--- config.mk ---
export PLATFORM = ihp-sg13g2
export DESIGN_NAME = vec_load_unpack
export DESIGN_NICKNAME = d
export VERILOG_FILES = /design/src/rtl/vec_load_unpack.sv
export SDC_FILE = /design/constraint.sdc
export NUM_CORES = 1
export LEC_CHECK = 0
export ABC_AREA = 1
export BUFFER_PORTS_ARGS = -buffer_cell sg13g2_buf_2
export CORE_ASPECT_RATIO = 1.1
export CORE_UTILIZATION = 40
export CTS_CLUSTER_SIZE = 7
export DETAILED_ROUTE_END_ITERATION = 8
export PLACE_DENSITY = 0.68
export SLEW_MARGIN = 20
export SYNTH_ARGS = -nofsm -noshare
export SYNTH_HDL_FRONTEND = slang
export SYNTH_SLANG_ARGS = --single-unit
--- constraint.sdc ---
create_clock -name clk -period 1.65 [get_ports clk]
set_input_delay 0.33 -clock clk [delete_from_list [all_inputs] [get_ports clk]]
set_output_delay 0.33 -clock clk [all_outputs]
set_load 0.1 [all_outputs]
--- src/rtl/vec_load_unpack.sv ---
// vec_load_unpack: reads LANES consecutive RAM words into a lane array.
// Optional stride port enabled by macro VLOAD_STRIDE_EN.
//
// Ports:
//   clk, rst         clock, synchronous active-high reset
//   start            load request (sampled in IDLE only)
//   base_addr        word address of lane 0, captured with start
//   stride           word stride, captured with start (VLOAD_STRIDE_EN only)
//   mem_rd_en        RAM read enable
//   mem_addr         RAM word address (holds when mem_rd_en=0)
//   mem_rdata        RAM read data, valid one cycle after mem_rd_en
//   lanes_out        assembled lanes, registered
//   bits_out         flat view of lanes_out, lane 0 in the LSBs
//   busy             high in READ, DRAIN and DONE
//   done             one-cycle pulse when lanes_out is complete
module vec_load_unpack #(
    parameter int LANES  = 16,
    parameter int LANE_W = 32,
    parameter int ADDR_W = 16
) (
    input  logic                          clk,
    input  logic                          rst,
    input  logic                          start,
    input  logic [ADDR_W-1:0]             base_addr,
`ifdef VLOAD_STRIDE_EN
    input  logic [ADDR_W-1:0]             stride,
`endif
    output logic                          mem_rd_en,
    output logic [ADDR_W-1:0]             mem_addr,
    input  logic [LANE_W-1:0]             mem_rdata,
    output logic [LANES-1:0][LANE_W-1:0]  lanes_out,
    output logic [LANES*LANE_W-1:0]       bits_out,
    output logic                          busy,
    output logic                          done
);

    localparam int CNT_W = (LANES > 1) ? $clog2(LANES) : 1;
    localparam logic [CNT_W-1:0] LAST = CNT_W'(LANES - 1);

    typedef enum logic [1:0] {
        S_IDLE,
        S_READ,
        S_DRAIN,
        S_DONE
    } state_t;

    state_t                         r_state;
    logic [CNT_W-1:0]               r_rd_cnt;
    logic [CNT_W-1:0]               r_wr_cnt;
    logic                           r_cap_vld;
    logic                           r_rd_en;
    logic [ADDR_W-1:0]              r_addr;
    logic [LANES-1:0][LANE_W-1:0]   r_lanes;
    logic                           r_busy;
    logic                           r_done;
    logic [ADDR_W-1:0]              w_stride;

`ifdef VLOAD_STRIDE_EN
    logic [ADDR_W-1:0]              r_stride;

    always_ff @(posedge clk) begin
        if (rst) begin
            r_stride <= '0;
        end else if (r_state == S_IDLE && start) begin
            r_stride <= stride;
        end
    end

    assign w_stride = r_stride;
`else
    assign w_stride = ADDR_W'(1);
`endif

    // Address is advanced incrementally: base + k*stride, wrapping
    // naturally at the ADDR_W boundary.
    always_ff @(posedge clk) begin
        if (rst) begin
            r_state  <= S_IDLE;
            r_rd_cnt <= '0;
            r_rd_en  <= 1'b0;
            r_addr   <= '0;
            r_busy   <= 1'b0;
            r_done   <= 1'b0;
        end else begin
            unique case (r_state)
                S_IDLE: begin
                    if (start) begin
                        r_state  <= S_READ;
                        r_rd_cnt <= '0;
                        r_rd_en  <= 1'b1;
                        r_addr   <= base_addr;
                        r_busy   <= 1'b1;
                    end
                end
                S_READ: begin
                    if (r_rd_cnt == LAST) begin
                        r_state <= S_DRAIN;
                        r_rd_en <= 1'b0;
                    end else begin
                        r_rd_cnt <= r_rd_cnt + CNT_W'(1);
                        r_addr   <= r_addr + w_stride;
                    end
                end
                S_DRAIN: begin
                    r_state <= S_DONE;
                    r_done  <= 1'b1;
                end
                S_DONE: begin
                    r_state <= S_IDLE;
                    r_done  <= 1'b0;
                    r_busy  <= 1'b0;
                end
                default: begin
                    r_state <= S_IDLE;
                end
            endcase
        end
    end

    // Capture side trails the read side by one cycle. Clearing r_cap_vld
    // on reset drops the response to a read issued just before reset.
    always_ff @(posedge clk) begin
        if (rst) begin
            r_cap_vld <= 1'b0;
            r_wr_cnt  <= '0;
            r_lanes   <= '0;
        end else begin
            r_cap_vld <= r_rd_en;
            if (r_state == S_IDLE && start) begin
                r_wr_cnt <= '0;
            end else if (r_cap_vld) begin
                r_lanes[r_wr_cnt] <= mem_rdata;
                r_wr_cnt          <= r_wr_cnt + CNT_W'(1);
            end
        end
    end

    assign mem_rd_en = r_rd_en;
    assign mem_addr  = r_addr;
    assign lanes_out = r_lanes;
    assign bits_out  = r_lanes;
    assign busy      = r_busy;
    assign done      = r_done;

endmodule

# After elaboration in Yosys (flattened, before gate mapping)

Index checks and enable logic that the tools add are counted.

Add/sub/neg operators: 3
$mul: 0
Divide/modulo/power cells: 0
$lt $le $gt $ge: 2
Equality and inequality tests: 7
Shift operators: 0
Multiplexer cells: 17
Bitwise operators: 1
Reductions and logical operators: 12

Operator list:

| operator                                                              | count |
|---|---|
| 512-bit bitwise mux                                                   | 1 |
| 32-bit demux with 4-bit select                                        | 1 |
| 16-bit 2-to-1 mux                                                     | 2 |
| 32-bit 2-to-1 mux                                                     | 1 |
| 16-bit one-hot mux with 2 select lines                                | 1 |
| 16-bit by 1-bit adder with 16-bit output, second input constant       | 1 |
| 4-bit by 1-bit adder with 4-bit output, second input constant         | 2 |
| 4-bit 2-to-1 mux                                                      | 2 |
| 2-bit one-hot mux with 4 select lines                                 | 1 |
| 4-bit one-hot mux with 2 select lines                                 | 1 |
| 2-bit inequality test, second input constant                          | 3 |
| 1-bit one-hot mux with 2 select lines                                 | 3 |
| 2-bit AND reduction                                                   | 3 |
| 3-bit AND reduction                                                   | 2 |
| 2-bit nonzero test                                                    | 3 |
| 4-bit by 5-bit < comparator with 1-bit output, second input constant  | 1 |
| 2-bit equality test, second input constant                            | 2 |
| 4-bit equality test, second input constant                            | 1 |
| 4-bit by 1-bit >= comparator with 1-bit output, second input constant | 1 |
| 2-bit 2-to-1 mux                                                      | 2 |
| 2-bit by 1-bit equality test with 1-bit output, second input constant | 1 |
| 1-bit logical AND                                                     | 2 |
| 2-bit zero test                                                       | 1 |
| 1-bit 2-to-1 mux                                                      | 2 |
| 2 further kinds                                                       | 2 |

Register bits after elaboration: 542
Bits in latches: 0
Memory bits (writable): 0
Bits in read-only memories: 0
Input port bits: 51
Output and inout bits: 1043
Logic and storage cells: 66
Memories: 0

# Depth between registers and ports, before layout

Gate-level depths: netlist (run 1).

Word-level depth: 5
Gate-level depth with buffers: 13
Mapped depth without buffers: 11

# Worst setup path before layout (run 1)

OpenSTA, ideal clock, no wires.

Path type: flip-flop to flip-flop
Start point: register r_addr[1], in the netlist mem_addr[1]
End point: register r_addr[15], in the netlist mem_addr[15]
Library setup time: 0.122 ns
Data arrival time: 1.677 ns
Data required time: 1.528 ns
Setup slack: -0.149 ns
Stages on the path, launching flop included: 14
Period minus slack after synthesis: 1.799 ns
Cell sequence: dfrbpq_1 > nand2_2 > nor3_2 > nand4_1 > buf_4 > nor3_2 > nand4_1 > buf_4 > nor3_2 > nand2_2 > nand2_1 > nand3_1 > nand2_2 > a21oi_2

Word-level cells in the longest chain between the ends: 3

RTL lines:

| element                                  | RTL line | source |
|---|---|---|
| start, declared                          | 52       | `logic [ADDR_W-1:0] r_addr;` |
| start signal, assigned                   | 91       | `r_addr <= base_addr;` |
| start signal, assigned                   | 101      | `r_addr <= r_addr + w_stride;` |
| 16-bit by 1-bit adder with 16-bit output | 101      |  |
| 16-bit 2-to-1 mux                        | 96       | `if (r_rd_cnt == LAST) begin` |
| 16-bit one-hot mux with 2 select lines   | 85       | `unique case (r_state)` |

Every way passes these cells. The select of a mux whose other input is x is not followed.
A chain may end at the register's enable or synchronous reset.

# Worst setup path after layout (run 1)

Start point: register r_addr[1], in the netlist mem_addr[1]
End point: register r_addr[14], in the netlist mem_addr[14]

Same word-level chain as after synthesis.

==> results of run 1 <==
==> worst paths after layout <==
check	startpoint	endpoint	slack [ns]
worst min register to register	mem_rd_en	r_cap_vld	0.29
worst max-delay path	mem_addr[1]	mem_addr[14]	0.12
worst max register to register	mem_addr[1]	mem_addr[14]	0.12
worst min-delay path	rst	mem_addr[15]	0.18
==> Yosys cell counts <==
cell type and number:
sg13g2_a21o_1 5, sg13g2_a21oi_1 535, sg13g2_a21oi_2 3, sg13g2_a221oi_1 6, sg13g2_buf_1 639, sg13g2_buf_16 1
sg13g2_buf_2 65, sg13g2_buf_4 50, sg13g2_buf_8 7, sg13g2_dfrbpq_1 542, sg13g2_inv_1 541, sg13g2_inv_2 2
sg13g2_inv_8 1, sg13g2_nand2_1 52, sg13g2_nand2_2 3, sg13g2_nand2b_1 2, sg13g2_nand3_1 5, sg13g2_nand4_1 2
sg13g2_nor2_1 19, sg13g2_nor2b_1 4, sg13g2_nor3_1 7, sg13g2_nor3_2 3, sg13g2_o21ai_1 530, sg13g2_tiehi 1
sg13g2_xnor2_1 1, sg13g2_xor2_1 2
==> cell families after synthesis <==
logic type	synth area share, %
buf+inv	19.7
compound gates	21.2
flops	57.2
simple gates	1.69
xor+xnor	0.0939
other cells	0.0156
==> where the power goes <==
group / total (mW) / switching, mW / internal [mW]
logic: 1.95 / 1.55 / 0.397
clock network: 12.8 / 4.24 / 8.57
registers: 18.1 / 0.104 / 18.0
==> cell type report <==
| type | instances | area [sq um] |
|---|---|---|
| clock buffers | 103 | 4440 |
| clock inverters | 1 | 10.9 |
| fillers | 6348 | 52600 |
| inverters | 544 | 2980 |
| multi-input cells | 1179 | 10700 |
| flip-flops and latches | 542 | 26600 |
| tie cells | 542 | 3930 |
| repair buffers | 1513 | 13900 |
==> routing by layer <==
metal   part of all wire, %  vias to the layer above
Metal1                    -                    11800
Metal2                   45                    10800
Metal3                   50                      715
Metal4                  5.1                        6
Metal5               0.0091                        -
==> repair_timing <==
item | in CTS | in global routing
setup buffers | 0 | 0
gates resized for setup | 0 | 8
setup endpoints to repair | 0 | 54
==> metrics by stage <==
stage / total power [mW] / instance area [sq um] / util [%]
finish: 32.9 / 62500 / 54.3
global route: 33.6 / 62500 / 54.3
CTS: 32.9 / 62500 / 54.3
detailed placement: 20.2 / 58100 / 50.4
global placement: 20.1 / 58000 / 50.4
floorplan: 19.6 / 50300 / -
==> flip-flops by register name, indices dropped and copies added (netlist names) <==
register	count
r_state	2
done	1
mem_rd_en	1
r_cap_vld	1
r_rd_cnt	4
r_wr_cnt	4
mem_addr	16
busy	1
bits_out	512
==> out/qor.log, run 1 <==
[outcome] run status complete, but fails checks
[outcome] violated checks fanout limit
[die] starting density of the core 40.3%
[cts] number of hold-repair buffers added at the cts stage 0
[yosys] number of library cell types mapped by synthesis 26
[detailed_routing] routed via count divided by cell count 5.28
[placement] Detailed Place HPWL 129000 microns
[cts] clock transition at the registers of the reported paths 0.03 ns
[setup_path] crit path capture type flop
[sta] final critical-path required period 1.53 ns
[setup_path] Max stage delay cell, worst path sg13g2_nor3_2
[setup_path] critical path class reg -> reg
[setup_path] most prevalent standard cell on the critical path sg13g2_nor3_2
[cts] level count of the clock H-tree 4
[global_routing] GRT Metal2 Usage 29.5%
[global_routing] Metal4 usage in global routing 1.27%
[yosys] share of Yosys cell area claimed by the top area cell type 57.2%
[sta] worst setup skew after layout 0.0135 ns
[final_layout] number of antenna repair diodes 0
[yosys] sequential cell area fraction in the yosys report 57.2%
[setup_path] CP top delay family simple AND/OR/NAND/NOR gates
[detailed_routing] first-pass detailed-route iteration total 5
[cts] clock latency of the later-clocked register in the worst-skew pair 0.34 ns
[detailed_routing] WL Metal3 77100 microns
[yosys] yosys warns 1
[cts] number of buffers created by CTS 95
[sta] Max Transition Viols Final 0
[die] height of the chip 392 microns
[worst_hold_path] hold path cells 2
[setup_path] required time worst endpoint 1.87 ns
[die] Die Outline Area 141000 sq um
[sta] pins over their fanout limit 1
[detailed_routing] antenna-violating nets left 0
[cts] CTS tree built
[yosys] number of instances in the synthesized netlist 3028
[sta] tightest hold margin 0.185 ns
[placement] placer's final routability congestion estimate 0.725
[sta] final setup violating endpoints 0
[die] IO Count 1094
[final_layout] Final Non-Filler Cells 4424
[detailed_routing] Wirelength per Cell 35.0 microns
[worst_hold_path] type of the tightest min-delay check in -> reg
[sta] final critical-path share of the clock period 92.8%
[setup_path] number of cells traversed by the worst register-to-register path 9
[cts] Max Root-Sink Buffers 3
[yosys] post-synthesis instance area 46400 sq um
[placement] Place WS -0.0110 ns
[final_layout] layout cell share with drive strength beyond 1 30.9%
[global_routing] initial antenna violation count 0
[placement] Cells after DPL 4320
[sta] worst slew pin tran 0.362 ns
[detailed_routing] final wirelength 155000 microns
[detailed_routing] detailed-route DRC error count 0
[die] die extent in x 360 microns
[final_layout] Area Overhead vs Synth 34.9%
[global_routing] final global-route overflow total 0
[cts] CTS Sinks 542
[sta] minimum setup slack in the final design 0.119 ns
[flow_run] max_cap viols 0
[setup_path] Slowest Stage Delay on Critical Path 0.21 ns
[sta] max_slew headroom 85.6%
[sta] maximum operating frequency 653 MHz
[global_routing] global-route Metal3 utilization 24.0%
[die] Well-Tap Cells 0
[final_layout] leading cell type in the layout, fill and taps excluded sg13g2_buf_2
[setup_path] Cell Chain, Critical Path nand2_2 > nor3_2 > nand4_1 > nor3_2 > nand4_1 > nor3_2 > xor2_1 > o21ai_1 > a21oi_2
[global_routing] global-route total usage across every layer 13.6%
[final_layout] Final nets 4468
[die] placeable core region 115000 sq um
[power] worst vdd rail ir drop 20.1 mV
[sta] count of final hold-check violations 0
[die] number of core rows 94
[setup_path] WP buf/inv 0
[setup_path] Critical Path Source Type flop
[global_routing] wire length of the first global-routing pass 207000 microns
[cts] clock root buffer sg13g2_buf_16
[global_routing] via count of the first global-routing pass 23000
[detailed_routing] total routed wire length on the Metal2 layer 69700 microns
[yosys] largest cells by area after synthesis sg13g2_dfrbpq_1 (57%), sg13g2_a21oi_1 (10%), sg13g2_o21ai_1 (10%), sg13g2_buf_1 (10%), sg13g2_inv_1 (6.3%)
[placement] IO Port Bufs 1093
[global_routing] layer carrying the most global-route usage Metal2
[sta] final setup TNS 0 ns
[power] Pwr Density 526 nW/um^2
[final_layout] most used cells in the layout excluding fill and tap cells sg13g2_buf_2 (1173), sg13g2_tiehi (542), sg13g2_inv_1 (541)
[setup_path] arrival time of the worst setup path 1.76 ns
[power] static power due to leakage 3720 nW
[yosys] syn_area_per_cell 15.3 sq um
[setup_path] largest fanout on the critical path 4
[sta] unrepaired setup endpoints after global routing yes
[detailed_routing] Metal4 WL post-DR 7890 microns
[detailed_routing] number of DRC violations after detailed-routing iteration 0 1406
[yosys] Yosys reg bits 542
[detailed_routing] via count of the routed design 23400
[yosys] post-synthesis cell type with the largest combined area sg13g2_dfrbpq_1
[global_routing] pin count of the biggest net entering global routing 17
[setup_path] Crit. path cell count 9
(Power assumes the default switching activity.)
==> run 2: changes to the inputs <==
Settings changed: SETUP_SLACK_MARGIN from default to 0.15, SKIP_LAST_GASP from default to 1.
Clock period 1.65 ns to 1.7 ns, I/O delays scaled along.
==> run 2 against run 1 <==
  * The flow still finishes with violations (fanout limit)
  * Routed wire length grew 1.7%
  * Sequential cell count is the same
  * Worst setup slack improved by 0.050 ns
  * Via count down 0.33%
  * Critical endpoint unchanged
  * Largest power group unchanged
==> out/qor.log, run 2 (same netlist as run 1, synthesis figures left out) <==
[placement] IO Port Bufs 1093 [unchanged]
[setup_path] Cell Chain, Critical Path nand2_2 > nor3_2 > nand4_1 > nor3_2 > nand4_1 > nor3_2 > xor2_1 > o21ai_1 > a21oi_2
[placement] Detailed Place HPWL 132000 microns [+1.8%]
[global_routing] pin count of the biggest net entering global routing 17 [unchanged]
[die] starting density of the core 40.3% [unchanged]
[sta] max_slew headroom 81.3% [-4.3 points]
[cts] number of hold-repair buffers added at the cts stage 0 [unchanged]
[die] Die Outline Area 141000 sq um [unchanged]
[cts] number of buffers created by CTS 95 [unchanged]
[setup_path] Critical Path Source Type flop
[global_routing] wire length of the first global-routing pass 211000 microns [+1.7%]
[placement] Place WS -0.148 ns [-0.137 ns]
[sta] count of final hold-check violations 0 [unchanged]
[final_layout] Area Overhead vs Synth 34.8% [about the same]
[flow_run] max_cap viols 0 [unchanged]
[power] Pwr Density 512 nW/um^2 [-2.6%]
[cts] clock transition at the registers of the reported paths 0.03 ns [about the same]
[detailed_routing] first-pass detailed-route iteration total 5 [unchanged]
[final_layout] number of antenna repair diodes 0 [unchanged]
[placement] placer's final routability congestion estimate 0.720 [-0.74%]
[sta] final setup violating endpoints 0 [unchanged]
[sta] tightest hold margin 0.174 ns [-0.0102 ns]
[power] static power due to leakage 3740 nW [+0.73%]
[global_routing] initial antenna violation count 0 [unchanged]
[detailed_routing] via count of the routed design 23300 [-0.33%]
[setup_path] Max stage delay cell, worst path sg13g2_nor3_2
[detailed_routing] WL Metal3 78000 microns [+1.2%]
[detailed_routing] total routed wire length on the Metal2 layer 70400 microns [+1.1%]
[detailed_routing] detailed-route DRC error count 0 [unchanged]
[power] Tot Pwr 32.0 mW [-2.7%]
[detailed_routing] antenna-violating nets left 0 [unchanged]
[cts] clock root buffer sg13g2_buf_16
[setup_path] largest fanout on the critical path 4 [unchanged]
[detailed_routing] routed via count divided by cell count 5.25 [-0.51%]
[cts] level count of the clock H-tree 4 [unchanged]
[worst_hold_path] type of the tightest min-delay check in -> reg
[sta] Max Transition Viols Final 0 [unchanged]
[setup_path] required time worst endpoint 1.91 ns [+0.04 ns]
[power] worst vdd rail ir drop 16.4 mV [-18%]
[final_layout] Final nets 4474 [+0.13%]
[cts] clock latency of the later-clocked register in the worst-skew pair 0.35 ns [about the same]
[final_layout] flip-flop count of the largest register, all copies and words added 512 [unchanged]
[global_routing] GRT Metal2 Usage 29.3% [-0.24 points]
[sta] worst slew pin tran 0.470 ns [+0.108 ns]
[final_layout] leading cell type in the layout, fill and taps excluded sg13g2_buf_2
[setup_path] critical path class reg -> reg
[die] number of core rows 94 [unchanged]
[die] IO Count 1094 [unchanged]
[global_routing] via count of the first global-routing pass 23200 [+0.64%]
[detailed_routing] number of DRC violations after detailed-routing iteration 0 1706 [+21%]
[cts] Max Root-Sink Buffers 3 [unchanged]
[sta] final critical-path required period 1.53 ns [-0.000396 ns]
[sta] final critical-path share of the clock period 90.0% [-2.8 points]
[setup_path] arrival time of the worst setup path 1.74 ns [-0.02 ns]
[sta] worst setup skew after layout 0.0204 ns [+0.00687 ns]
[final_layout] most used cells in the layout excluding fill and tap cells sg13g2_buf_2 (1175), sg13g2_tiehi (542), sg13g2_inv_1 (540)
[die] Well-Tap Cells 0 [unchanged]
[sta] maximum operating frequency 653 MHz [about the same]
[cts] CTS Sinks 542 [unchanged]
[setup_path] Slowest Stage Delay on Critical Path 0.21 ns [about the same]
[sta] pins over their fanout limit 1 [unchanged]
[global_routing] global-route total usage across every layer 13.8% [+0.24 points]
[detailed_routing] final wirelength 157000 microns [+1.7%]
[die] placeable core region 115000 sq um [unchanged]
[outcome] violated checks fanout limit
[final_layout] layout filler cell count 6273 [-1.2%]
[sta] minimum setup slack in the final design 0.170 ns [+0.0504 ns]
[global_routing] layer carrying the most global-route usage Metal2
[outcome] run status complete, but fails checks
[global_routing] Metal4 usage in global routing 2.16% [+0.88 points]
[setup_path] CP top delay family simple AND/OR/NAND/NOR gates
[global_routing] global-route Metal3 utilization 24.4% [+0.34 points]
[final_layout] layout cell share with drive strength beyond 1 31.0% [+0.12 points]
[setup_path] WP buf/inv 0 [unchanged]
[die] height of the chip 392 microns [unchanged]
[die] die extent in x 360 microns [unchanged]
[setup_path] most prevalent standard cell on the critical path sg13g2_nor3_2
[global_routing] final global-route overflow total 0 [unchanged]
[setup_path] crit path capture type flop
[sta] unrepaired setup endpoints after global routing yes
[detailed_routing] Metal4 WL post-DR 8770 microns [+11%]
[detailed_routing] Wirelength per Cell 35.5 microns [+1.5%]
[cts] CTS tree built
[run 2: layout make-up]
class                           count  area [sq um]  share of cell area, %
Clock inverter                      1          10.9                 0.0174
Multi-Input combinational cell   1179         10700                   17.2
Sequential cell                   542         26600                   42.5
Clock buffer                      105          4460                   7.13
Timing Repair Buffer             1519         13800                   22.1
Inverter                          544          2980                   4.77
Tie cell                          542          3930                   6.29
[run 2: layer usage]
| layer | vias up | part of all wire (%) |
|---|---|---|
| Metal1 | 11800 | - |
| Metal2 | 10800 | 45 |
| Metal3 | 672 | 50 |
| Metal4 | 15 | 5.6 |
| Metal5 | - | 0.049 |
[run 2: report_power, final]
part	switching [mW]	internal, mW	total [mW]
combinational	1.52	0.389	1.91
sequential	0.0910	17.5	17.6
clock	4.17	8.34	12.5
total	5.79	26.2	32.0
[run 2: metrics by stage]
| step | TNS [ns] | utilization (%) | area, sq um | std cells |
|---|---|---|---|---|
| global route | 0 | 54.3 | 62500 | 4432 |
| CTS | 0 | 54.1 | 62300 | 4423 |
| finish | 0 | 54.3 | 62500 | 4432 |
| floorplan | 0 | - | 50300 | 3569 |
| detailed placement | -9.59 | 50.2 | 57800 | 4314 |
| global placement | -5.97 | 50.2 | 57800 | 4306 |
[run 2: final timing paths]
kind | start | cells after the start | end | slack, ns
worst max-delay path | mem_addr[1] | 9 | mem_addr[14] | 0.17
worst min-delay path | rst | 2 | mem_addr[15] | 0.17
worst max register to register | mem_addr[1] | 9 | mem_addr[14] | 0.17
worst min register to register | bits_out[489] | 2 | bits_out[489] | 0.30
[run 2: what timing repair did]
item                                    4_1_cts  5_1_grt
gates resized for setup                       1       32
endpoints found under the setup margin      131      402
pin swaps                                     1       10
setup buffers                                 3        9
==> run 3: changes to the inputs <==
Settings changed: CORE_UTILIZATION 40 to 30, PLACE_DENSITY 0.68 to default.
==> run 3 against run 2 <==
  * The run still ends with fanout limit unresolved
  * Cell area about the same
  * Sequential share of layout area about the same
  * Cell count decreased by 0.36%
  * Maximum frequency increased by 3.7%
  * Critical path depth increased by 4
  * Sequential cell count unchanged
  * Sequential power about the same
  * Worst setup slack improved by 0.055 ns
  * Core utilization decreased by 13 points
  * Register-to-register slack improved by 0.05 ns
  * Die area increased by 30%
  * Largest cell class unchanged
  * Largest power group unchanged
==> out/qor.log, run 3 (same netlist as run 1, synthesis figures left out) <==
[global_routing] pin count of the biggest net entering global routing 17 [unchanged]
[worst_hold_path] hold path endpoint mem_addr[3]
[placement] Place WS -0.0218 ns [+0.126 ns]
[sta] Max Transition Viols Final 0 [unchanged]
[worst_hold_path] hold path cells 2 [unchanged]
[sta] worst slew pin tran 0.332 ns [-0.138 ns]
[global_routing] global-route total usage across every layer 10.7% [-3.2 points]
[setup_path] number of cells traversed by the worst register-to-register path 13 [+4]
[detailed_routing] number of DRC violations after detailed-routing iteration 0 1236 [-28%]
[sta] unrepaired setup endpoints after global routing yes
[setup_path] Worst R2R Setup Slack 0.22 ns [+0.05 ns]
[placement] placer's final routability congestion estimate 0.677 [-6.0%]
[detailed_routing] Wirelength per Cell 35.8 microns [+0.91%]
[outcome] run status complete, but fails checks
[die] Die Outline Area 183000 sq um [+30%]
[setup_path] reg2reg end bits_out[180]
[detailed_routing] first-pass detailed-route iteration total 5 [unchanged]
[final_layout] leading cell type in the layout, fill and taps excluded sg13g2_buf_2
[placement] Detailed Place HPWL 133000 microns [+0.71%]
[setup_path] Critical Path Source Type flop
[sta] max_slew headroom 86.8% [+5.5 points]
[final_layout] flip-flop count of the largest register, all copies and words added 512 [unchanged]
[power] worst vdd rail ir drop 11.2 mV [-32%]
[cts] clock root buffer sg13g2_buf_16
[die] die extent in x 410 microns [+14%]
[cts] Max Root-Sink Buffers 3 [unchanged]
[global_routing] via count of the first global-routing pass 22700 [-2.2%]
[power] static power due to leakage 6040 nW [+61%]
[flow_run] max_cap viols 0 [unchanged]
[global_routing] initial antenna violation count 2 [+2]
[detailed_routing] detailed-route DRC error count 0 [unchanged]
[final_layout] multi-input gate area in the final layout 10700 sq um [about the same]
[cts] clock latency of the later-clocked register in the worst-skew pair 0.34 ns [about the same]
[die] starting density of the core 30.3% [-9.9 points]
[worst_hold_path] Worst Min Path Start rst
[setup_path] critical path class reg -> reg
[placement] IO Port Bufs 1093 [unchanged]
[sta] final setup TNS 0 ns [unchanged]
[setup_path] required time worst endpoint 1.92 ns [about the same]
[cts] CTS tree built
[global_routing] wire length of the first global-routing pass 212000 microns [+0.45%]
[setup_path] largest fanout on the critical path 8 [+4]
[final_layout] most used cells in the layout excluding fill and tap cells sg13g2_buf_2 (1161), sg13g2_tiehi (542), sg13g2_inv_1 (540)
[placement] Cells after DPL 4302 [-0.28%]
[die] Well-Tap Cells 0 [unchanged]
[final_layout] Sequential Area 26600 sq um [unchanged]
[setup_path] crit path capture type flop
[final_layout] Final Non-Filler Cells 4416 [-0.36%]
[sta] final critical-path required period 1.48 ns [-0.0549 ns]
[worst_hold_path] type of the tightest min-delay check in -> reg
[sta] maximum operating frequency 678 MHz [+3.7%]
[cts] level count of the clock H-tree 4 [unchanged]
[detailed_routing] routed via count divided by cell count 5.18 [-1.3%]
[sta] final setup violating endpoints 0 [unchanged]
[sta] worst setup skew after layout 0.0128 ns [-0.00765 ns]
[sta] final critical-path share of the clock period 86.8% [-3.2 points]
[detailed_routing] final wirelength 158000 microns [+0.55%]
[global_routing] final global-route overflow total 0 [unchanged]
[sta] pins over their fanout limit 1 [unchanged]
[cts] clock transition at the registers of the reported paths 0.02 ns [about the same]
[die] IO Count 1094 [unchanged]
[final_layout] layout filler cell count 9498 [+51%]
[cts] number of hold-repair buffers added at the cts stage 0 [unchanged]
[sta] count of final hold-check violations 0 [unchanged]
[final_layout] Area Overhead vs Synth 34.8% [about the same]
[power] Pwr Density 513 nW/um^2 [+0.24%]
[final_layout] number of antenna repair diodes 0 [unchanged]
[final_layout] Final nets 4458 [-0.36%]
[die] height of the chip 447 microns [+14%]
[setup_path] arrival time of the worst setup path 1.69 ns [-0.05 ns]
[outcome] violated checks fanout limit
[detailed_routing] antenna-violating nets left 0 [unchanged]
[die] placeable core region 153000 sq um [+33%]
[setup_path] startpoint of the lowest-slack register-to-register path r_state[1]
[final_layout] layout cell share with drive strength beyond 1 30.7% [-0.27 points]
[cts] number of buffers created by CTS 95 [unchanged]
[sta] minimum setup slack in the final design 0.224 ns [+0.0549 ns]
[cts] CTS Sinks 542 [unchanged]
[die] number of core rows 108 [+15%]
[detailed_routing] via count of the routed design 22900 [-1.7%]
## run 3: cell count changes in the layout (fill, tap and decap cells not counted)
| cell | previous run | this run |
|---|---|---|
| sg13g2_buf_8 | 21 | 20 |
| sg13g2_buf_1 | 285 | 284 |
| sg13g2_buf_2 | 1175 | 1161 |
| sg13g2_a21oi_2 | 3 | 5 |
| sg13g2_nand2_2 | 13 | 9 |
| sg13g2_buf_16 | 97 | 102 |
| sg13g2_a21oi_1 | 535 | 533 |
| sg13g2_nand2_1 | 42 | 46 |
| sg13g2_buf_4 | 46 | 41 |
## run 3: worst max-delay path, cell delays in order, from the launching register on
cell and delay (ns):
sg13g2_dfrbpq_1 0.20, sg13g2_nor2_1 0.06, sg13g2_nand2_1 0.07, sg13g2_inv_1 0.06, sg13g2_nor2_2 0.08, sg13g2_nand2_2 0.08, sg13g2_nor2_2 0.08, sg13g2_buf_8 0.09
sg13g2_nand2_1 0.14, sg13g2_buf_8 0.14, sg13g2_buf_16 0.08, sg13g2_buf_1 0.12, sg13g2_o21ai_1 0.11, sg13g2_a21oi_1 0.05
## run 3: worst max-delay path by stage
stage,startpoint,end,slack [ns],cells past startpoint
2_1_floorplan,mem_addr[1],mem_addr[15],0.08,13
3_3_place_gp,start,bits_out[168],-0.008,13
3_5_place_dp,start,bits_out[73],-0.02,11
4_1_cts,r_state[1],bits_out[212],0.16,12
5_1_grt,mem_addr[1],mem_addr[14],0.11,10
6_report,r_state[1],bits_out[180],0.22,13
## run 3: timing repair
action,in CTS,in global routing
pin swaps,0,4
endpoints found under the setup margin,2,316
resized for setup,1,21
setup buffers,1,7
## run 3: routing by layer
metal | global-route usage [%] | vias to the layer above | part of all wire [%] | wire length, microns
Metal5 | 0 | - | 0.024 | 38
Metal2 | 25.5 | 10700 | 52 | 82500
Metal1 | - | 11800 | - | -
Metal4 | 0.282 | 6 | 2.3 | 3560
Metal3 | 17.5 | 388 | 46 | 72100
## run 3: layout make-up
type | count | area share (%)
inverter | 544 | 4.77
tie | 542 | 6.29
timing repair buffer | 1503 | 22.1
sequential | 542 | 42.5
clock buffer | 105 | 7.13
clock inverter | 1 | 0.0174
multi-input combinational | 1179 | 17.2
## run 3: report_power, final
| group | switching, mW | internal, mW |
|---|---|---|
| Clock | 4.25 | 8.34 |
| Combinational | 1.51 | 0.392 |
| Sequential | 0.0981 | 17.5 |
## run 3: per-stage QoR
stage	utilization (%)	total power, mW	cell area (sq um)	hold WS, ns
after floorplan	-	19.1	50300	0.264
after global placement	37.9	19.6	57900	0.279
after detailed placement	37.9	19.6	57900	0.282
after CTS	40.8	32.1	62400	0.0653
after global routing	40.9	32.8	62500	0.0662
final	40.9	32.1	62500	0.167
